This design was run with modified .lib files in place of the original ASAP7 PDK's. Gate delays, capacitances and power were changed (see the excerpt below), so these are not the results of the original ASAP7. The PDK's .lef, .gds and wire RC files are unchanged.

`src/rtl/ro_pkg.sv`:
```
// Shared types and widths for the ring-oscillator measurement sequencer.
package ro_pkg;

   localparam int RO_CNT_W = 15;
   localparam int RO_TAP_W = 3;

   typedef enum logic [2:0] {
      S_IDLE,
      S_ARM,
      S_WINDOW,
      S_SETTLE,
      S_SAMPLE,
      S_OUTPUT
   } ro_state_e;

endpackage

```
`src/rtl/ro_cycle_timer.sv`:
```
// Loadable down-counter shared by the ARM, WINDOW and SETTLE phases; done at zero.
module ro_cycle_timer #(
   parameter int TMR_W = 11
) (
   input  logic             clk,
   input  logic             rst,
   input  logic             load_i,
   input  logic [TMR_W-1:0] load_val_i,
   output logic             done_o
);

   logic [TMR_W-1:0] cnt_q, cnt_d;

   always_comb begin
      cnt_d = cnt_q;
      if (load_i) begin
         cnt_d = load_val_i;
      end else if (cnt_q != '0) begin
         cnt_d = cnt_q - 1'b1;
      end
   end

   always_ff @(posedge clk or posedge rst) begin
      if (rst) begin
         cnt_q <= '0;
      end else begin
         cnt_q <= cnt_d;
      end
   end

   assign done_o = (cnt_q == '0);

endmodule

```
`src/rtl/ro_meas_sequencer.sv`:
```
// Opens timed oscillator-counter windows, samples the frozen count twice per window,
// averages 2^AVG_LOG2 windows per tap and hands each result out on valid/ready.
module ro_meas_sequencer
   import ro_pkg::*;
#(
   parameter int CNT_W         = RO_CNT_W,
   parameter int WINDOW_CYCLES = 1024,
   parameter int SETTLE_CYCLES = 8,
   parameter int AVG_LOG2      = 2
) (
   input  logic                clk,
   input  logic                rst,
   input  logic                start_i,
   input  logic                sweep_i,
   input  logic [RO_TAP_W-1:0] tap_sel_i,
   input  logic [CNT_W-1:0]    cnt_in_i,
   output logic                osc_en_o,
   output logic [RO_TAP_W-1:0] tap_o,
   output logic                busy_o,
   output logic                res_valid_o,
   input  logic                res_ready_i,
   output logic [CNT_W-1:0]    res_data_o,
   output logic [RO_TAP_W-1:0] res_tap_o,
   output logic                res_unstbl_o
);

   localparam int TMR_MAX = (WINDOW_CYCLES > SETTLE_CYCLES) ? WINDOW_CYCLES : SETTLE_CYCLES;
   localparam int TMR_W   = $clog2(TMR_MAX + 1);
   localparam int ACC_W   = CNT_W + AVG_LOG2;
   localparam int NWIN_W  = AVG_LOG2 + 1;
   localparam logic [NWIN_W-1:0] WIN_LAST   = NWIN_W'((1 << AVG_LOG2) - 1);
   localparam logic [TMR_W-1:0]  LOAD_WIN   = TMR_W'(WINDOW_CYCLES - 1);
   localparam logic [TMR_W-1:0]  LOAD_SETTLE = TMR_W'(SETTLE_CYCLES - 1);

   ro_state_e             state_q, state_d;
   logic                  sweep_q, sweep_d;
   logic [RO_TAP_W-1:0]   tap_q, tap_d;
   logic                  busy_q, busy_d;
   logic                  osc_en_q, osc_en_d;
   logic                  phase_q, phase_d;
   logic [NWIN_W-1:0]     win_q, win_d;
   logic [CNT_W-1:0]      s0_q, s0_d;
   logic [ACC_W-1:0]      acc_q, acc_d;
   logic                  unstbl_q, unstbl_d;
   logic                  res_valid_q, res_valid_d;
   logic [CNT_W-1:0]      res_data_q, res_data_d;
   logic [RO_TAP_W-1:0]   res_tap_q, res_tap_d;
   logic                  res_unstbl_q, res_unstbl_d;

   logic                  tmr_load;
   logic [TMR_W-1:0]      tmr_val;
   logic                  tmr_done;
   logic [ACC_W-1:0]      acc_sum;
   logic                  unstbl_sum;

   ro_cycle_timer #(.TMR_W(TMR_W)) u_timer (
      .clk        (clk),
      .rst        (rst),
      .load_i     (tmr_load),
      .load_val_i (tmr_val),
      .done_o     (tmr_done)
   );

   // Second sample is the one accumulated; the first only guards against a moving count.
   assign acc_sum    = acc_q + ACC_W'(cnt_in_i);
   assign unstbl_sum = unstbl_q | (s0_q != cnt_in_i);

   always_comb begin
      state_d      = state_q;
      sweep_d      = sweep_q;
      tap_d        = tap_q;
      busy_d       = busy_q;
      phase_d      = phase_q;
      win_d        = win_q;
      s0_d         = s0_q;
      acc_d        = acc_q;
      unstbl_d     = unstbl_q;
      res_valid_d  = res_valid_q;
      res_data_d   = res_data_q;
      res_tap_d    = res_tap_q;
      res_unstbl_d = res_unstbl_q;
      tmr_load     = 1'b0;
      tmr_val      = LOAD_SETTLE;

      case (state_q)
         S_IDLE: begin
            if (start_i) begin
               sweep_d  = sweep_i;
               tap_d    = sweep_i ? '0 : tap_sel_i;
               busy_d   = 1'b1;
               acc_d    = '0;
               unstbl_d = 1'b0;
               win_d    = '0;
               phase_d  = 1'b0;
               tmr_load = 1'b1;
               state_d  = S_ARM;
            end
         end
         S_ARM: begin
            if (tmr_done) begin
               tmr_load = 1'b1;
               tmr_val  = LOAD_WIN;
               state_d  = S_WINDOW;
            end
         end
         S_WINDOW: begin
            if (tmr_done) begin
               tmr_load = 1'b1;
               state_d  = S_SETTLE;
            end
         end
         S_SETTLE: begin
            if (tmr_done) begin
               phase_d = 1'b0;
               state_d = S_SAMPLE;
            end
         end
         S_SAMPLE: begin
            if (!phase_q) begin
               s0_d    = cnt_in_i;
               phase_d = 1'b1;
            end else begin
               phase_d  = 1'b0;
               acc_d    = acc_sum;
               unstbl_d = unstbl_sum;
               if (win_q == WIN_LAST) begin
                  res_valid_d  = 1'b1;
                  res_data_d   = CNT_W'(acc_sum >> AVG_LOG2);
                  res_tap_d    = tap_q;
                  res_unstbl_d = unstbl_sum;
                  state_d      = S_OUTPUT;
               end else begin
                  win_d    = win_q + 1'b1;
                  tmr_load = 1'b1;
                  state_d  = S_ARM;
               end
            end
         end
         S_OUTPUT: begin
            if (res_ready_i) begin
               res_valid_d = 1'b0;
               acc_d       = '0;
               unstbl_d    = 1'b0;
               win_d       = '0;
               if (sweep_q && (tap_q != '1)) begin
                  tap_d    = tap_q + 1'b1;
                  tmr_load = 1'b1;
                  state_d  = S_ARM;
               end else begin
                  busy_d  = 1'b0;
                  state_d = S_IDLE;
               end
            end
         end
         default: begin
            state_d = S_IDLE;
         end
      endcase

      // Registered so the enable is high in exactly the WINDOW cycles.
      osc_en_d = (state_d == S_WINDOW);
   end

   always_ff @(posedge clk or posedge rst) begin
      if (rst) begin
         state_q      <= S_IDLE;
         sweep_q      <= 1'b0;
         tap_q        <= '0;
         busy_q       <= 1'b0;
         osc_en_q     <= 1'b0;
         phase_q      <= 1'b0;
         win_q        <= '0;
         s0_q         <= '0;
         acc_q        <= '0;
         unstbl_q     <= 1'b0;
         res_valid_q  <= 1'b0;
         res_data_q   <= '0;
         res_tap_q    <= '0;
         res_unstbl_q <= 1'b0;
      end else begin
         state_q      <= state_d;
         sweep_q      <= sweep_d;
         tap_q        <= tap_d;
         busy_q       <= busy_d;
         osc_en_q     <= osc_en_d;
         phase_q      <= phase_d;
         win_q        <= win_d;
         s0_q         <= s0_d;
         acc_q        <= acc_d;
         unstbl_q     <= unstbl_d;
         res_valid_q  <= res_valid_d;
         res_data_q   <= res_data_d;
         res_tap_q    <= res_tap_d;
         res_unstbl_q <= res_unstbl_d;
      end
   end

   assign osc_en_o     = osc_en_q;
   assign tap_o        = tap_q;
   assign busy_o       = busy_q;
   assign res_valid_o  = res_valid_q;
   assign res_data_o   = res_data_q;
   assign res_tap_o    = res_tap_q;
   assign res_unstbl_o = res_unstbl_q;

endmodule

```
`config.mk`:
```
export PLATFORM = asap7
export DESIGN_NAME = ro_meas_sequencer
export DESIGN_NICKNAME = d
export VERILOG_FILES = /design/src/rtl/ro_pkg.sv /design/src/rtl/ro_cycle_timer.sv /design/src/rtl/ro_meas_sequencer.sv
export SDC_FILE = /design/constraint.sdc
export NUM_CORES = 1
export LEC_CHECK = 0
export ABC_AREA = 1
export BUFFER_PORTS_ARGS = -buffer_cell BUFx2_ASAP7_75t_R
export CAP_MARGIN = 10
export CORE_ASPECT_RATIO = 0.7
export CORE_MARGIN = 1.5
export CORE_UTILIZATION = 67
export CORNER = TC
export CTS_BUF_LIST = BUFx2_ASAP7_75t_R BUFx4_ASAP7_75t_R BUFx8_ASAP7_75t_R
export DETAILED_ROUTE_END_ITERATION = 10
export PLACE_DENSITY_LB_ADDON = 0.08
export SYNTH_ARGS = -nofsm -noshare
export SYNTH_HDL_FRONTEND = slang
export SYNTH_HIERARCHICAL = 1
export SYNTH_MINIMUM_KEEP_SIZE = 0
export SYNTH_SLANG_ARGS = --single-unit
export TC_NLDM_LIB_FILES = /design/modified/asap7sc7p5t_AO_RVT_TT_nldm_211120.lib /design/modified/asap7sc7p5t_INVBUF_RVT_TT_nldm_220122.lib /design/modified/asap7sc7p5t_OA_RVT_TT_nldm_211120.lib /design/modified/asap7sc7p5t_SIMPLE_RVT_TT_nldm_211120.lib /design/modified/asap7sc7p5t_SEQ_RVT_TT_nldm_220123.lib
```
`constraint.sdc`:
```
# times in ps, capacitances in fF
create_clock -name clk -period 1550 [get_ports clk]
set_input_delay 155 -clock clk [delete_from_list [all_inputs] [get_ports clk]]
set_output_delay 155 -clock clk [all_outputs]
set_load 1 [all_outputs]
```
`asap7_excerpts/config.mk`:
```
# From asap7/config.mk (excerpt)
# A value set with ?= is a default, which the design's own settings replace.
export DONT_USE_CELLS          = *x1p*_ASAP7* *xp*_ASAP7*
export DONT_USE_CELLS          += SDF* ICG*
export MIN_ROUTING_LAYER       ?= M2
export MIN_CLK_ROUTING_LAYER   ?= M4
export MAX_ROUTING_LAYER       ?= M7
```
`asap7_excerpts/tech.lef`:
```
# From asap7/lef/asap7_tech_1x_201209.lef (excerpt)
LAYER M2
  TYPE ROUTING ;
  DIRECTION HORIZONTAL ;
  WIDTH 0.018 ;
  PITCH 0.045 0.036 ;
END M2
LAYER M3
  TYPE ROUTING ;
  DIRECTION VERTICAL ;
  PITCH 0.036 ;
  WIDTH 0.018 ;
END M3
LAYER M4
  TYPE ROUTING ;
  DIRECTION HORIZONTAL ;
  PITCH 0.048 ;
  WIDTH 0.024 ;
END M4
LAYER M5
  TYPE ROUTING ;
  DIRECTION VERTICAL ;
  PITCH 0.048 ;
  WIDTH 0.024 ;
END M5
LAYER M6
  TYPE ROUTING ;
  DIRECTION HORIZONTAL ;
  PITCH 0.064 ;
  WIDTH 0.032 ;
END M6
LAYER M7
  TYPE ROUTING ;
  DIRECTION VERTICAL ;
  PITCH 0.064 ;
  WIDTH 0.032 ;
  TYPE ROUTING ;
  DIRECTION VERTICAL ;
END M7
# From asap7/lef/asap7sc7p5t_28_R_1x_220121a.lef (excerpt)
SITE asap7sc7p5t
  CLASS CORE ;
  SIZE 0.054 BY 0.270 ;
END asap7sc7p5t
```
`asap7_excerpts/setRC.tcl`:
```
# From asap7/setRC.tcl (excerpt)
# Resistance in kohm and capacitance in fF, per um of wire. Final timing uses extracted values instead.
set_layer_rc -layer M2 -resistance 4.62311E-02 -capacitance 1.84542E-01
set_layer_rc -layer M3 -resistance 3.63251E-02 -capacitance 1.53955E-01
set_layer_rc -layer M4 -resistance 2.03083E-02 -capacitance 1.89434E-01
set_layer_rc -layer M5 -resistance 1.93005E-02 -capacitance 1.71593E-01
set_layer_rc -layer M6 -resistance 1.18619E-02 -capacitance 1.76146E-01
set_layer_rc -layer M7 -resistance 1.25311E-02 -capacitance 1.47030E-01
set_wire_rc -signal -resistance 3.23151E-02 -capacitance 1.73323E-01
set_wire_rc -clock -resistance 5.13971E-02 -capacitance 1.44549E-01
```
`asap7_excerpts/modified/cells.lib`:
```
/* Modified .lib (not the original ASAP7 values) */
/* Excerpt of the modified library that the flow read. It holds, for a selection of cell families,
   the type with the most instances after synthesis (run 1). Some cells of the worst setup path
   after layout (run 1) are included. Delay tables are given for some arcs of that path, cut to the
   rows and columns near its slews and loads. Of an arc's conditions, only those that set its delay
   on the path are kept. The other tables are samples, cut to their first index points. Units and
   nominal conditions, the same in each file, are given once. Everything else is left out. */
/* /design/modified/asap7sc7p5t_AO_RVT_TT_nldm_211120.lib (modified) */
library (asap7sc7p5t_AO_RVT_TT_nldm_211120) {
  delay_model : table_lookup;
  capacitive_load_unit (1,ff);
  leakage_power_unit : "1pW";
  time_unit : "1ps";
  voltage_unit : "1V";
  nom_voltage : 0.7;
  lu_table_template (delay_template_7x7_x1) {
    variable_1 : input_net_transition;
    variable_2 : total_output_net_capacitance;
  }
  cell (AO21x1_ASAP7_75t_R) {
    area : 0.08748;
    leakage_power () {
      value : 219.613;
    }
    pin (Y) {
      direction : output;
      function : "(A1 * A2) + (B)";
      timing () {
        related_pin : "A1";
        timing_sense : positive_unate;
        timing_type : combinational;
        cell_rise (delay_template_7x7_x1) {
          index_1 ("5, 10");
          index_2 ("0.72, 1.44, 2.88");
          values ( \
            "24.233, 28.9894, 37.6321", \
            "25.8432, 30.5973, 39.2321" \
          );
        }
      }
    }
    pin (A1) {
      direction : input;
      capacitance : 0.544905;
    }
    pin (A2) {
      direction : input;
      capacitance : 0.55862;
    }
    pin (B) {
      direction : input;
      capacitance : 0.559322;
    }
  }
}
/* /design/modified/asap7sc7p5t_INVBUF_RVT_TT_nldm_220122.lib (modified) */
library (asap7sc7p5t_INVBUF_RVT_TT_nldm_211120) {
  lu_table_template (delay_template_7x7_x1) {
    variable_1 : input_net_transition;
    variable_2 : total_output_net_capacitance;
  }
  cell (BUFx3_ASAP7_75t_R) {
    area : 0.08748;
    leakage_power () {
      value : 304.908;
    }
    pin (Y) {
      direction : output;
      function : "A";
      timing () {
        related_pin : "A";
        timing_sense : positive_unate;
        timing_type : combinational;
        cell_rise (delay_template_7x7_x1) {
          index_1 ("5, 10");
          index_2 ("1.44, 2.88, 5.76");
          values ( \
            "19.63, 22.711, 28.1143", \
            "21.8982, 24.964, 30.3639" \
          );
        }
      }
    }
    pin (A) {
      direction : input;
      capacitance : 0.497376;
    }
  }
  cell (INVx1_ASAP7_75t_R) {
    area : 0.04374;
    leakage_power () {
      value : 126.362;
    }
    pin (Y) {
      direction : output;
      function : "!A";
    }
    pin (A) {
      direction : input;
      capacitance : 0.440149;
    }
  }
  cell (INVx4_ASAP7_75t_R) {
    area : 0.08748;
    pin (Y) {
      direction : output;
      function : "!A";
      timing () {
        related_pin : "A";
        timing_sense : negative_unate;
        timing_type : combinational;
        cell_rise (delay_template_7x7_x1) {
          index_1 ("40, 80, 160");
          index_2 ("11.52, 23.04, 46.08");
          values ( \
            "46.2472, 66.145, 103.768", \
            "63.0887, 89.1959, 128.383", \
            "86.445, 122.512, 174.875" \
          );
        }
      }
    }
    pin (A) {
      direction : input;
      capacitance : 1.65888;
    }
  }
}
/* /design/modified/asap7sc7p5t_OA_RVT_TT_nldm_211120.lib (modified) */
library (asap7sc7p5t_OA_RVT_TT_nldm_211120) {
  lu_table_template (delay_template_7x7_x1) {
    variable_1 : input_net_transition;
    variable_2 : total_output_net_capacitance;
  }
  power_lut_template (power_template_7x7_x1) {
    variable_1 : input_transition_time;
    variable_2 : total_output_net_capacitance;
  }
  cell (OAI21x1_ASAP7_75t_R) {
    area : 0.11664;
    leakage_power () {
      value : 270.364;
    }
    pin (Y) {
      direction : output;
      function : "(!A1 * !A2) + (!B)";
      timing () {
        related_pin : "B";
        timing_sense : negative_unate;
        timing_type : combinational;
        when : "(!A1 * A2)";
        cell_fall (delay_template_7x7_x1) {
          index_1 ("10, 20, 40, 80");
          index_2 ("1.44, 2.88, 5.76");
          values ( \
            "12.1202, 16.4238, 24.9125", \
            "15.3064, 19.7605, 28.1169", \
            "19.8324, 25.5637, 35.0722", \
            "25.847, 33.642, 46.0878" \
          );
        }
      }
      internal_power () {
        related_pin : "B";
        when : "(!A1 * A2)";
        rise_power (power_template_7x7_x1) {
          index_1 ("5, 10");
          index_2 ("0.72, 1.44");
          values ( \
            "0.42842, 0.433022", \
            "0.415941, 0.424275" \
          );
        }
      }
    }
    pin (A1) {
      direction : input;
      capacitance : 0.8343;
    }
    pin (A2) {
      direction : input;
      capacitance : 0.714373;
    }
    pin (B) {
      direction : input;
      capacitance : 0.938018;
    }
  }
}
/* /design/modified/asap7sc7p5t_SIMPLE_RVT_TT_nldm_211120.lib (modified) */
library (asap7sc7p5t_SIMPLE_RVT_TT_nldm_211120) {
  lu_table_template (delay_template_7x7_x1) {
    variable_1 : input_net_transition;
    variable_2 : total_output_net_capacitance;
  }
  power_lut_template (power_template_7x7_x1) {
    variable_1 : input_transition_time;
    variable_2 : total_output_net_capacitance;
  }
  cell (AND4x1_ASAP7_75t_R) {
    area : 0.10206;
    leakage_power () {
      value : 105.026;
    }
    pin (Y) {
      direction : output;
      function : "(A * B * C * D)";
      timing () {
        related_pin : "A";
        timing_sense : positive_unate;
        timing_type : combinational;
        cell_rise (delay_template_7x7_x1) {
          index_1 ("5, 10");
          index_2 ("0.72, 1.44");
          values ( \
            "33.8127, 39.1089", \
            "35.262, 40.6034" \
          );
        }
      }
    }
    pin (A) {
      direction : input;
      capacitance : 0.648136;
    }
    pin (B) {
      direction : input;
      capacitance : 0.602248;
    }
    pin (C) {
      direction : input;
      capacitance : 0.598741;
    }
    pin (D) {
      direction : input;
      capacitance : 0.618879;
    }
  }
  cell (FAx1_ASAP7_75t_R) {
    area : 0.20412;
    leakage_power () {
      value : 263.114;
    }
    pin (CON) {
      direction : output;
      function : "(!A * !B) + (!A * !CI) + (!B * !CI)";
      timing () {
        related_pin : "A";
        timing_sense : negative_unate;
        timing_type : combinational;
        cell_rise (delay_template_7x7_x1) {
          index_1 ("5, 10");
          index_2 ("0.72, 1.44");
          values ( \
            "35.3613, 45.7344", \
            "38.3068, 48.7789" \
          );
        }
      }
    }
    pin (SN) {
      direction : output;
      function : "(A * B * !CI) + (A * !B * CI) + (!A * B * CI) + (!A * !B * !CI)";
    }
    pin (A) {
      direction : input;
      capacitance : 1.42503;
    }
    pin (B) {
      direction : input;
      capacitance : 1.55743;
    }
    pin (CI) {
      direction : input;
      capacitance : 1.16568;
    }
  }
  cell (NAND2x1_ASAP7_75t_R) {
    area : 0.08748;
    leakage_power () {
      value : 167.873;
    }
    pin (Y) {
      direction : output;
      function : "(!A) + (!B)";
    }
    pin (A) {
      direction : input;
      capacitance : 0.851557;
    }
    pin (B) {
      direction : input;
      capacitance : 0.851685;
    }
  }
  cell (NAND2x2_ASAP7_75t_R) {
    area : 0.1458;
    pin (Y) {
      direction : output;
      function : "(!A) + (!B)";
      timing () {
        related_pin : "B";
        timing_sense : negative_unate;
        timing_type : combinational;
        cell_rise (delay_template_7x7_x1) {
          index_1 ("20, 40, 80");
          index_2 ("2.88, 5.76, 11.52");
          values ( \
            "26.2249, 35.3422, 53.2396", \
            "35.1019, 46.6273, 65.1183", \
            "47.8916, 63.4097, 86.8043" \
          );
        }
      }
    }
    pin (A) {
      direction : input;
      capacitance : 1.65296;
    }
    pin (B) {
      direction : input;
      capacitance : 1.75399;
    }
  }
  cell (NAND3x1_ASAP7_75t_R) {
    area : 0.16038;
    pin (Y) {
      direction : output;
      function : "(!A) + (!B) + (!C)";
      timing () {
        related_pin : "A";
        timing_sense : negative_unate;
        timing_type : combinational;
        cell_fall (delay_template_7x7_x1) {
          index_1 ("5, 10, 20, 40");
          index_2 ("2.88, 5.76");
          values ( \
            "20.4312, 32.9098", \
            "22.6872, 35.2399", \
            "27.5852, 40.041", \
            "35.3964, 49.9664" \
          );
        }
      }
    }
    pin (A) {
      direction : input;
      capacitance : 1.11248;
    }
    pin (B) {
      direction : input;
      capacitance : 1.08388;
    }
    pin (C) {
      direction : input;
      capacitance : 1.03888;
    }
  }
  cell (NOR2x1_ASAP7_75t_R) {
    area : 0.08748;
    leakage_power () {
      value : 105.861;
    }
    pin (Y) {
      direction : output;
      function : "(!A * !B)";
      internal_power () {
        related_pin : "B";
        rise_power (power_template_7x7_x1) {
          index_1 ("5, 10");
          index_2 ("0.72, 1.44, 2.88");
          values ( \
            "0.319313, 0.325571, 0.330068", \
            "0.30919, 0.318819, 0.32149" \
          );
        }
      }
    }
    pin (A) {
      direction : input;
      capacitance : 0.921251;
    }
    pin (B) {
      direction : input;
      capacitance : 0.935806;
    }
  }
  cell (NOR2x2_ASAP7_75t_R) {
    area : 0.1458;
    pin (Y) {
      direction : output;
      function : "(!A * !B)";
      timing () {
        related_pin : "B";
        timing_sense : negative_unate;
        timing_type : combinational;
        cell_fall (delay_template_7x7_x1) {
          index_1 ("10, 20, 40, 80, 160");
          index_2 ("2.88, 5.76, 11.52");
          values ( \
            "12.0948, 17.1604, 27.0206", \
            "15.5428, 20.8173, 30.6156", \
            "20.5312, 27.3965, 38.0718", \
            "27.1901, 36.6952, 50.8428", \
            "36.4539, 49.3937, 68.8434" \
          );
        }
      }
    }
    pin (A) {
      direction : input;
      capacitance : 1.77633;
    }
    pin (B) {
      direction : input;
      capacitance : 1.88676;
    }
  }
  cell (OR2x2_ASAP7_75t_R) {
    area : 0.08748;
    pin (Y) {
      direction : output;
      function : "(A) + (B)";
      timing () {
        related_pin : "B";
        timing_sense : positive_unate;
        timing_type : combinational;
        cell_rise (delay_template_7x7_x1) {
          index_1 ("80, 160, 320");
          index_2 ("1.44, 2.88");
          values ( \
            "63.2396, 69.4853", \
            "81.2299, 87.9445", \
            "105.207, 112.987" \
          );
        }
      }
    }
    pin (A) {
      direction : input;
      capacitance : 0.374971;
    }
    pin (B) {
      direction : input;
      capacitance : 0.385365;
    }
  }
  cell (OR3x1_ASAP7_75t_R) {
    area : 0.08748;
    leakage_power () {
      value : 235.112;
    }
    pin (Y) {
      direction : output;
      function : "(A) + (B) + (C)";
    }
    pin (A) {
      direction : input;
      capacitance : 0.437717;
    }
    pin (B) {
      direction : input;
      capacitance : 0.409266;
    }
    pin (C) {
      direction : input;
      capacitance : 0.409478;
    }
  }
  cell (TIEHIx1_ASAP7_75t_R) {
    area : 0.04374;
    leakage_power () {
      value : 2.06933;
    }
    pin (H) {
      direction : output;
      function : "1";
    }
  }
  cell (XOR2x2_ASAP7_75t_R) {
    area : 0.16038;
    leakage_power () {
      value : 480.983;
    }
    pin (Y) {
      direction : output;
      function : "(A * !B) + (!A * B)";
      timing () {
        related_pin : "A";
        timing_sense : positive_unate;
        timing_type : combinational;
        when : "!B";
        cell_rise (delay_template_7x7_x1) {
          index_1 ("5, 10, 20");
          index_2 ("1.44, 2.88");
          values ( \
            "27.1009, 31.697", \
            "28.5201, 33.1131", \
            "31.1516, 35.7232" \
          );
        }
      }
    }
    pin (A) {
      direction : input;
      capacitance : 0.976087;
    }
    pin (B) {
      direction : input;
      capacitance : 1.03035;
    }
  }
}
/* /design/modified/asap7sc7p5t_SEQ_RVT_TT_nldm_220123.lib (modified) */
library (asap7sc7p5t_SEQ_RVT_TT_nldm_220123) {
  lu_table_template (delay_template_7x7) {
    variable_1 : input_net_transition;
    variable_2 : total_output_net_capacitance;
  }
  power_lut_template (passive_power_template_7x1) {
    variable_1 : input_transition_time;
  }
  cell (DFFASRHQNx1_ASAP7_75t_R) {
    area : 0.37908;
    leakage_power () {
      value : 678.104;
    }
    pin (QN) {
      direction : output;
      function : "IQN";
      timing () {
        related_pin : "CLK";
        timing_sense : non_unate;
        timing_type : rising_edge;
        cell_fall (delay_template_7x7) {
          index_1 ("20, 40, 80");
          index_2 ("1.44, 2.88, 5.76, 11.52");
          values ( \
            "85.975, 98.3364, 116.603, 146.008", \
            "93.6794, 106.045, 124.317, 153.743", \
            "104.856, 117.225, 135.502, 164.933" \
          );
        }
      }
    }
    pin (CLK) {
      direction : input;
      capacitance : 0.490673;
      internal_power () {
        when : "(!D * !RESETN * !SETN * !QN)";
        rise_power (passive_power_template_7x1) {
          index_1 ("5, 10");
          values ( \
            "0.296386, 0.29316" \
          );
        }
      }
    }
    pin (D) {
      direction : input;
      capacitance : 0.59538;
    }
    pin (RESETN) {
      direction : input;
      capacitance : 0.784177;
    }
    pin (SETN) {
      direction : input;
      capacitance : 1.14422;
    }
    ff (IQN,IQNN) {
      clear : "!SETN";
      clocked_on : "CLK";
      next_state : "!D";
      preset : "!RESETN";
    }
  }
}
```
(results with the modified .lib)
# Word level (Yosys, flattened, before mapping)
# Cells that the tools add are included.
[totals]
register_bits = 77
in_bits = 23
output_inout_bits = 25
wordCells = 105
[op_classes]
add_sub_neg = 4
eq_ne = 17
muxes = 48
bitwise_logic = 2
n_reduce_logical = 19
[op_table]
columns = ["operator", "n"]
rows = [
  ["17-bit two-way mux", 3],
  ["17-bit case mux with 3 select lines", 1],
  ["3-bit two-way mux", 15],
  ["11-bit two-way mux", 2],
  ["10-bit two-way mux", 2],
  ["3-bit case mux with 6 select lines", 1],
  ["17-bit by 15-bit adder with 17-bit output", 1],
  ["1-bit two-way mux", 17],
  ["2-bit != test (second input constant)", 8],
  ["4-bit AND reduction", 4],
  ["15-bit != test", 1],
  ["3-bit by 2-bit equality test with 1-bit output (second input constant)", 4],
  ["11-bit zero test", 1],
  ["11-bit nonzero test", 1],
  ["11-bit by 1-bit subtractor with 11-bit output (second input constant)", 1],
  ["3-bit case mux with 3 select lines", 1],
  ["3-bit by 1-bit adder with 3-bit output (second input constant)", 2],
  ["3-bit equality test (second input constant)", 2],
  ["1-bit case mux with 3 select lines", 2],
  ["3-bit case mux with 2 select lines", 1],
  ["3-bit AND reduction", 2],
  ["2-bit nonzero test", 3],
  ["3-bit nonzero test", 2],
  ["5-bit AND reduction", 1],
  ["10 further kinds", 12],
]

# Longest topological paths before layout
# Gate-level depths: netlist (run 1).
[logic_depth]
depth_word = 6
mapped_depth = 14
ltp_nobuf = 13

# Cells and area by module
# The synthesis (run 1) kept the hierarchy.
[by_module_without_submodules]
columns = ["module", "instances", "cells_per_inst", "area_per_inst_um2", "seq_area_each_um2"]
rows = [
  ["ro_meas_sequencer", 1, 521, 68.993, 25.019],
  ["ro_cycle_timer", 1, 78, 10.906, 4.170],
]

# Worst setup path before layout (run 1)
# Ideal clock, no wire load.
[synth_path]
kind = "register to register"
startpoint = "register u_timer.cnt_q[0]"
endpoint = "register u_timer.cnt_q[5]"
setup_ps = 36.5
t_arrival_ps = 499.7
required_time_ps = 1513.5
setup_slack_ps = 1013.7
stages_incl_launch_ff = 14
path_buffers = 1
period_less_slack_ps = 536.3
cell_sequence = "DFFASRHQNx1 NAND2x2 NOR3x2 NAND2x2 NOR2x1 INVx1 NOR2x1 INVx1 OA211x2 NAND3x1 INVx1 BUFx4 OAI21x1 OAI22x1"
[synth_between]
elab_chain_len = 4
word_cells_on_any_way = 10
cone_classes = "1 x add/sub; 6 x mux; 3 x reduce/logical"
[synth_rtl]
columns = ["element", "line", "text"]
rows = [
  ["start: declaration", "ro_cycle_timer.sv:12", "logic [TMR_W-1:0] cnt_q, cnt_d;"],
  ["start signal: assignment", "ro_cycle_timer.sv:27", "cnt_q <= cnt_d;"],
  ["11-bit zero test *", "ro_cycle_timer.sv:31", "assign done_o = (cnt_q == '0);"],
  ["via tmr_done", "ro_meas_sequencer.sv:52", "logic tmr_done;"],
  ["1-bit two-way mux *", "ro_meas_sequencer.sv:100, ro_meas_sequencer.sv:107", ""],
  ["1-bit case mux with 4 select lines *", "ro_meas_sequencer.sv:85", "case (state_q)"],
  ["via tmr_load", "ro_meas_sequencer.sv:50", "logic tmr_load;"],
  ["11-bit two-way mux / 2-bit nonzero test (equally long branches)", "--", ""],
]
# Mark *: on every way through the listed nets, which the timed path passes. The rest lies on a longest branch. The select of a mux whose other input is x is not followed.
# A chain may end at the register's enable or synchronous reset.

# Final worst setup path (run 1)
[layout_path]
startpoint = "register state_q[1]"
endpoint = "register u_timer.cnt_q[9]"
[layout_between]
elab_chain_len = 4
word_cells_on_any_way = 10
cone_classes = "4 x eq/ne; 3 x mux; 3 x reduce/logical"
[layout_rtl]
columns = ["element", "line", "text"]
rows = [
  ["start: declaration", "ro_meas_sequencer.sv:35", "ro_state_e state_q, state_d;"],
  ["start signal: assignment", "ro_meas_sequencer.sv:181", "state_q <= state_d;"],
  ["3-bit by 2-bit equality test with 1-bit output / 3-bit by 1-bit equality test with 1-bit output (equally long branches)", "ro_meas_sequencer.sv:85", ""],
  ["2-bit OR reduction (no source line)", "--", ""],
  ["1-bit case mux with 4 select lines *", "ro_meas_sequencer.sv:85", ""],
  ["via tmr_load", "ro_meas_sequencer.sv:50", ""],
  ["11-bit two-way mux / 2-bit nonzero test (equally long branches)", "--", ""],
]
# Mark *: on every way through the listed nets, which the timed path passes. The rest lies on a longest branch.

# Use of the excerpt's cells after synthesis (run 1)
[synth_cell_usage]
columns = ["lib_cell", "n", "total_area_um2"]
rows = [
  ["INVx1", 91, 3.980],
  ["NOR2x1", 83, 7.261],
  ["DFFASRHQNx1", 77, 29.189],
  ["OAI21x1", 54, 6.299],
  ["NAND2x1", 46, 4.024],
  ["AO21x1", 45, 3.937],
  ["XOR2x2", 30, 4.811],
  ["NOR2x2", 15, 2.187],
  ["BUFx3", 9, 0.787],
  ["NAND2x2", 7, 1.021],
  ["AND4x1", 7, 0.714],
  ["INVx4", 4, 0.350],
  ["OR3x1", 4, 0.350],
  ["OR2x2", 3, 0.262],
  ["TIEHIx1", 2, 0.087],
  ["FAx1", 1, 0.204],
  ["NAND3x1", 1, 0.160],
  ["types not in the excerpt (24)", 120, 14.274],
  ["total", 599, 79.898],
]

# Cell delays on the worst setup path of the routed design (run 1)
# Extracted parasitics: loads include the wires, and delays are computed at the effective capacitance, not at the whole load.
[layout_launch]
kind = "register to register"
launch_clock_arrival_ps = 83.0
[layout_path_arcs]
columns = ["lib_cell", "arc", "edges", "input_wire_delay_ps", "input_slew_ps", "load_cap_fF", "cell_delay_ps"]
rows = [
  ["DFFASRHQNx1", "CLK -> QN", "rise -> fall", 0.0, 33.4, 5.66, 120.9],
  ["NAND2x2", "B -> Y", "fall -> rise", 0.5, 77.9, 3.62, 51.0],
  ["NOR2x2", "B -> Y", "rise -> fall", 0.3, 56.7, 3.61, 25.2],
  ["INVx5", "A -> Y", "fall -> rise", 0.3, 37.8, 7.07, 31.6],
  ["NOR2x2", "B -> Y", "rise -> fall", 1.0, 37.9, 8.66, 31.5],
  ["INVx4", "A -> Y", "fall -> rise", 0.2, 47.4, 21.71, 65.9],
  ["OA211x2", "A2 -> Y", "rise -> rise", 3.6, 99.7, 1.20, 46.1],
  ["NAND3x1", "A -> Y", "rise -> fall", 0.1, 16.1, 3.45, 28.0],
  ["INVx1", "A -> Y", "fall -> rise", 0.2, 49.5, 11.01, 104.6],
  ["OR2x2", "B -> Y", "rise -> rise", 2.6, 175.9, 1.07, 81.8],
  ["OAI21x1", "B -> Y", "rise -> fall", 0.1, 25.8, 1.54, 16.9],
  ["INVx3", "A -> Y", "fall -> rise", 0.2, 18.9, 0.90, 13.9],
]
[layout_capture]
t_arrival_ps = 709.8
required_time_ps = 1610.7
setup_slack_ps = 900.9

(results with the modified .lib)
==> flow_summary.yaml, run 1 <==
outcome:
  status: "finished clean"
cts:
  cts_tree: "done"
  htreeDepth: 3
  cts-buffers-inserted: 9
  cts_setup_buffers: 0
  cts.sinks: 77
  clockBufferDepth: 2
  clk_pin_slew_worst_paths_ps: 33
  ctsRootBufferMaster: "BUFx4"
  cts_resized: 0
  worstSkewPairLatency_ps: 83
  cts_hold_buf: 0
route:
  drc: 0
  dr.first_iter.drc_count: 148
  wirelength_mm: 1.40
  first_pass_iters: 4
  vias: 5226
  vias_per_cell: 6.69
  routedWlPerCell_microns: 1.79
  ant_nets: 0
floorplanning:
  core_sq_um: 116
  die_h_microns: 12.1
  die-area_sq_um: 195
  boundaryPins: 48
  die_width_microns: 16.1
  row_count: 33
  start_util_pct: 68.9
critical_path:
  critPathLaunchType: "register"
  crit_path_max_fanout: 20
  r2r_end: "u_timer/cnt_q[9]"
  r2r.worst_path.cells: 11
  critPathSlowestCell: "DFFASRHQNx1"
  crit_path_cell_trace: "NAND2x2 > NOR2x2 > INVx5 > NOR2x2 > INVx4 > OA211x2 > NAND3x1 > INVx1 > OR2x2 > OAI21x1 > INVx3"
  r2r_slack_ps: 901
  crit_top_cell: "NOR2x2"
  cp-end-kind: "register"
  worstPathArrival_ps: 710
  setup.worst_path.end: "u_timer/cnt_q[9]"
  worstSetupStartpoint: "state_q[1]"
  cp.required_ps: 1611
  crit_type: "reg -> reg"
  reg2reg_from: "state_q[1]"
  cpPeakStageDelay_ps: 121
sta:
  rsz0062_at_grt: "no"
  fin_crit_ps: 649
  min_period_over_period_pct: 41.9
  slew_headroom_pct: 42.8
  setup_viol: 0
  worst_pin_slew_ps: 183
  skew_ps: 5.26
  hold_viol: 0
  drv_slew: 0
  finalSetupTns_ps: 0
  fmax_mhz: 1540
  hold_slack_ps: 76.1
worst_hold_path:
  min_path_type: "reg -> reg"
logic_synthesis:
  ys_seq_elements: 77
  synthCells: 599
  synth_area_leaders: "DFFASRHQNx1, NOR2x1, OAI21x1"
  yosysUniqueCellTypes: 41
  yosys_warnings: 33
  synth_top_area_cell: "DFFASRHQNx1"
  yosysTopAreaCellShare_pct: 36.5
  syn_area_sq_um: 79.9
  syn_avg_cell_area_sq_um: 0.133
  yosysSeqAreaShare_pct: 36.5
power:
  power_density_mw_per_mm2: 2080
  peakVddDrop_mv: 0.762
  clock_power_share_pct: 19.6
  p_int_uw: 112
  pwr-share-seq_pct: 39.3
  pwr-share-comb_pct: 41.2
  switchingPower_uw: 70.6
  leakagePower_nw: 124
  netSwitchingFraction_pct: 38.6
finish:
  final_area_sq_um: 87.9
  final_layout_size_suffix_gt1_share_pct: 24.3
  final_cell_mix: "INVx1, NOR2x1, TIEHIx1"
  area_delta_synth_final_pct: 10.0
  post-route-util_pct: 75.8
  n_antenna_cell: 0
  final_nets: 734
  final_common_cell: "INVx1"
placement:
  io_buffers: 47
  place.gp.congestion: 0.544
  dpl.hpwl_mm: 1.12
  place_area_sq_um: 86.2
grt:
  grt_pass1_wl_mm: 2.33
  overflow: 0
  grt_max_degree: 42
  grt_usage_pct: 8.99
  grt_pass1_vias: 4894
run:
  maxCapViolations: 0
-- power by group through the flow --
stage          combinational [mW]  clock (mW)  sequential [mW]
2_1_floorplan              0.0686           0           0.0726
3_3_place_gp               0.0740           0           0.0731
3_5_place_dp               0.0750           0           0.0736
4_1_cts                    0.0754      0.0359           0.0719
5_1_grt                    0.0793      0.0380           0.0725
6_report                   0.0753      0.0358           0.0718
-- area by class of cell --
class / count / area [sq um]
Timing Repair Buffer: 48 / 3.51
Tap cell: 66 / 1.92
Sequential cell: 77 / 29.2
Multi-Input combinational cell: 378 / 42.2
Clock buffer: 9 / 0.919
Inverter: 115 / 5.82
Clock inverter: 7 / 0.744
Fill cell: 582 / 28.1
Tie cell: 81 / 3.54
-- metal layers --
| layer | routed length, microns | GRT usage [%] | vias up |
|---|---|---|---|
| M2 | 553 | 22.4 | 2869 |
| M4 | 172 | 3.09 | 30 |
| M3 | 641 | 16.5 | 319 |
| M6 | 0 | 0 | 0 |
| M1 | - | - | 2008 |
| M7 | 0 | 0 | - |
| M5 | 31 | 2.16 | 0 |
-- cells by family (layout without fill, tap and decap cells) --
logic type / Yosys count / count (layout) / share of synthesized area, %
buffers and inverters: 141 / 179 / 10.4
DFF: 77 / 77 / 36.5
other: 3 / 81 / 0.164
xor gates and xnor gates: 39 / 39 / 7.86
AOI/OAI and AO/OA: 154 / 154 / 21.7
adders and majority gates: 2 / 2 / 0.420
and+or+nand+nor: 183 / 183 / 22.9
-- stage by stage --
step	total power, mW	worst slack (ps)	cells
detailed placement	0.149	911	765
finish	0.183	901	781
global route	0.190	871	781
CTS	0.183	904	781
floorplan	0.141	1014	677
global placement	0.147	925	765
-- cell usage after synthesis (all sizes together) --
library cell    n
INV           115
NOR2           98
DFFASRHQN      77
OAI21          54
NAND2          53
AO21           45
XOR2           32
BUF            26
OAI22          21
OA21           13
AOI21          11
AND3            8
AND4            7
XNOR2           7
NOR3            6
OA22            5
AOI22           4
OR3             4
AND2            3
OR2             3
TIEHI           2
FA              1
MAJ             1
NAND3           1
OA211           1
TIELO           1
-- how the worst min path moves through the flow --
stage,to,from,depth (start not counted)
2_1_floorplan,unstbl_q,unstbl_q,1
3_3_place_gp,unstbl_q,unstbl_q,1
3_5_place_dp,unstbl_q,unstbl_q,1
4_1_cts,unstbl_q,unstbl_q,1
5_1_grt,unstbl_q,unstbl_q,1
6_report,unstbl_q,unstbl_q,1
-- worst max-delay path: cells and delay by family, from the launching register on --
family / cells / cell delay [ps]
DFF: 1 / 121
buffers and inverters: 4 / 216
AOI/OAI and AO/OA: 2 / 63
and+or+nand+nor: 5 / 218
-- registers in the layout, indices dropped and copies added, names as in the netlist, 3 cells and up --
name / count
s0_q: 15
win_q: 3
u_timer/cnt_q: 11
res_tap_o: 3
acc_q: 17
state_q: 3
tap_o: 3
res_data_o: 15
No activity file was read; power rests on OpenSTA's default activity.
==> run 2, diff against run 1 <==
- CORE_UTILIZATION: 67 -> 62
- clock period: 1550 -> 655 ps (I/O delays scaled with it)
(results with the modified .lib)
==> run 2 against run 1 <==
  * Global-route usage is 0.38 points lower
  * Sequential share of layout area is 0.082 points lower
  * Combinational power is 140% higher
  * Via count is 0.71% lower
  * Clock-buffer cell count stayed put
  * Clock power is 140% higher
  * Wire length is 0.21% higher
  * Total power is 140% higher
  * Non-clock buffer count is 2 higher
  * Worst setup slack worse by 830 ps
  * Hold slack worse by 68 ps
  * Critical endpoint is now u_timer/cnt_q[7]
  * Largest cell class unchanged
==> flow_summary.yaml, run 2 (same netlist as run 1, synthesis figures left out) <==
critical_path:
  crit_type: "reg -> reg"
  r2r_slack_ps: 75
  cpLargestDelayFamily: "simple AND/OR/NAND/NOR gates"
  cpPeakStageDelay_ps: 102
  cp.required_ps: 713
  crit_path_cell_trace: "NAND2x2 > NOR3x2 > NAND2x2 > NOR2x1 > AND4x1 > INVx1 > NAND3x1 > INVx1 > BUFx3 > OAI21x1 > OAI21x1 > NOR2x1"
  worstSetupStartpoint: "u_timer/cnt_q[0]"
  critPathSlowestCell: "DFFASRHQNx1"
  critPathLaunchType: "register"
  reg2reg_from: "u_timer/cnt_q[0]"
  worstPathArrival_ps: 638
  critPathBufInv: 3
  cp-end-kind: "register"
  crit_path_max_fanout: 9
finish:
  largest_register_ffs: 17
  n_antenna_cell: 0
  final.fill_count: 687
  area_delta_synth_final_pct: 10.3
  regMostFlops: "acc_q"
  final_common_cell: "INVx1"
  final_cell_mix: "INVx1, NOR2x1, TIEHIx1"
  final_layout_size_suffix_gt1_share_pct: 24.7
  final_nets: 736
floorplanning:
  row_count: 34
  core_sq_um: 124
  start_util_pct: 64.2
  die_h_microns: 12.5
  die_width_microns: 16.6
  die-area_sq_um: 207
  boundaryPins: 48
sta:
  fmax_mhz: 1720
  drv_slew: 0
  rsz0062_at_grt: "no"
  slew_headroom_pct: 49.5
  setup_viol: 0
  min_period_over_period_pct: 88.6
  fin_crit_ps: 580
  fin_ws_ps: 74.6
  skew_ps: 5.66
  worst_pin_slew_ps: 162
  hold_viol: 0
  finalSetupTns_ps: 0
grt:
  grt_pass1_vias: 4756
  grt_pass1_wl_mm: 2.35
  use_m2_pct: 22.0
  grt_use_m4_pct: 2.63
  grt-busiest-layer: "M2"
  overflow: 0
  grt_max_degree: 38
  use_m3_pct: 15.4
  grt_usage_pct: 8.61
placement:
  pre_cts_slack_ps: 83.9
  place.gp.congestion: 0.554
  io_buffers: 47
  dpl.hpwl_mm: 1.12
cts:
  cts_hold_buf: 0
  cts-buffers-inserted: 9
  cts.sinks: 77
  clockBufferDepth: 2
  ctsRootBufferMaster: "BUFx4"
  worstSkewPairLatency_ps: 82
  htreeDepth: 3
  cts_setup_buffers: 0
  clk_pin_slew_worst_paths_ps: 32
  cts_tree: "done"
  cts_resized: 0
route:
  vias: 5189
  vias_per_cell: 6.62
  routedWlPerCell_microns: 1.79
  wirelength_mm: 1.40
  ant_nets: 0
  drc: 0
  dr.first_iter.drc_count: 68
  first_pass_iters: 3
outcome:
  status: "finished clean"
power:
  netSwitchingFraction_pct: 38.7
  clock_power_share_pct: 19.6
  leakagePower_nw: 125
  p_int_uw: 266
  pwr-share-seq_pct: 39.2
  peakVddDrop_mv: 1.88
  switchingPower_uw: 168
  pwr-share-comb_pct: 41.2
  power_density_mw_per_mm2: 4920
worst_hold_path:
  hp-start: "sweep_i"
  min_path_type: "in -> reg"
run:
  maxCapViolations: 0
-- run 2: changes by cell type in the layout (fill, tap and decap cells not counted), sizes merged --
| cell | before | now |
|---|---|---|
| INV | 121 | 120 |
| BUF | 57 | 59 |
-- run 2: per-stage QoR --
step,hold WS [ps],instances,utilization (%),power (mW),cell area [sq um]
final,8.26,784,70.8,0.434,88.1
after global placement,76.1,769,69.5,0.349,86.5
after global routing,2.05,784,70.8,0.450,88.1
after detailed placement,78.4,769,69.5,0.352,86.5
after CTS,5.78,784,70.8,0.435,88.1
after floorplan,72.3,677,-,0.334,83.3
-- run 2: path summary, 6_finish.rpt --
path                                         end  cells after the start
max in group asynchronous               acc_q[8]                      3
min in group asynchronous               acc_q[6]                      2
worst max register to register  u_timer/cnt_q[7]                     12
worst min register to register          unstbl_q                      1
worst max-delay path            u_timer/cnt_q[7]                     12
worst min-delay path                     sweep_q                      2
-- run 2: final cells by class --
cell class / count / area (sq um) / area share, %
Clock inverter: 6 / 0.729 / 0.827
Tap cell: 68 / 1.98 / 2.25
Multi-Input combinational cell: 378 / 42.2 / 47.9
Tie cell: 81 / 3.54 / 4.02
Sequential cell: 77 / 29.2 / 33.1
Clock buffer: 9 / 0.919 / 1.04
Timing Repair Buffer: 50 / 3.69 / 4.19
Inverter: 115 / 5.82 / 6.60
-- run 2: power groups by stage --
stage,clock (mW),sequential (mW),combinational (mW)
2_1_floorplan,0,0.172,0.162
3_5_place_dp,0,0.174,0.178
4_1_cts,0.0858,0.170,0.179
6_report,0.0850,0.170,0.179
3_3_place_gp,0,0.173,0.176
5_1_grt,0.0896,0.172,0.189
-- run 2: routing by layer --
metal,vias up,wire length [microns]
M6,0,0
M1,2013,-
M3,282,608
M5,0,38
M2,2863,586
M4,31,168
M7,-,0
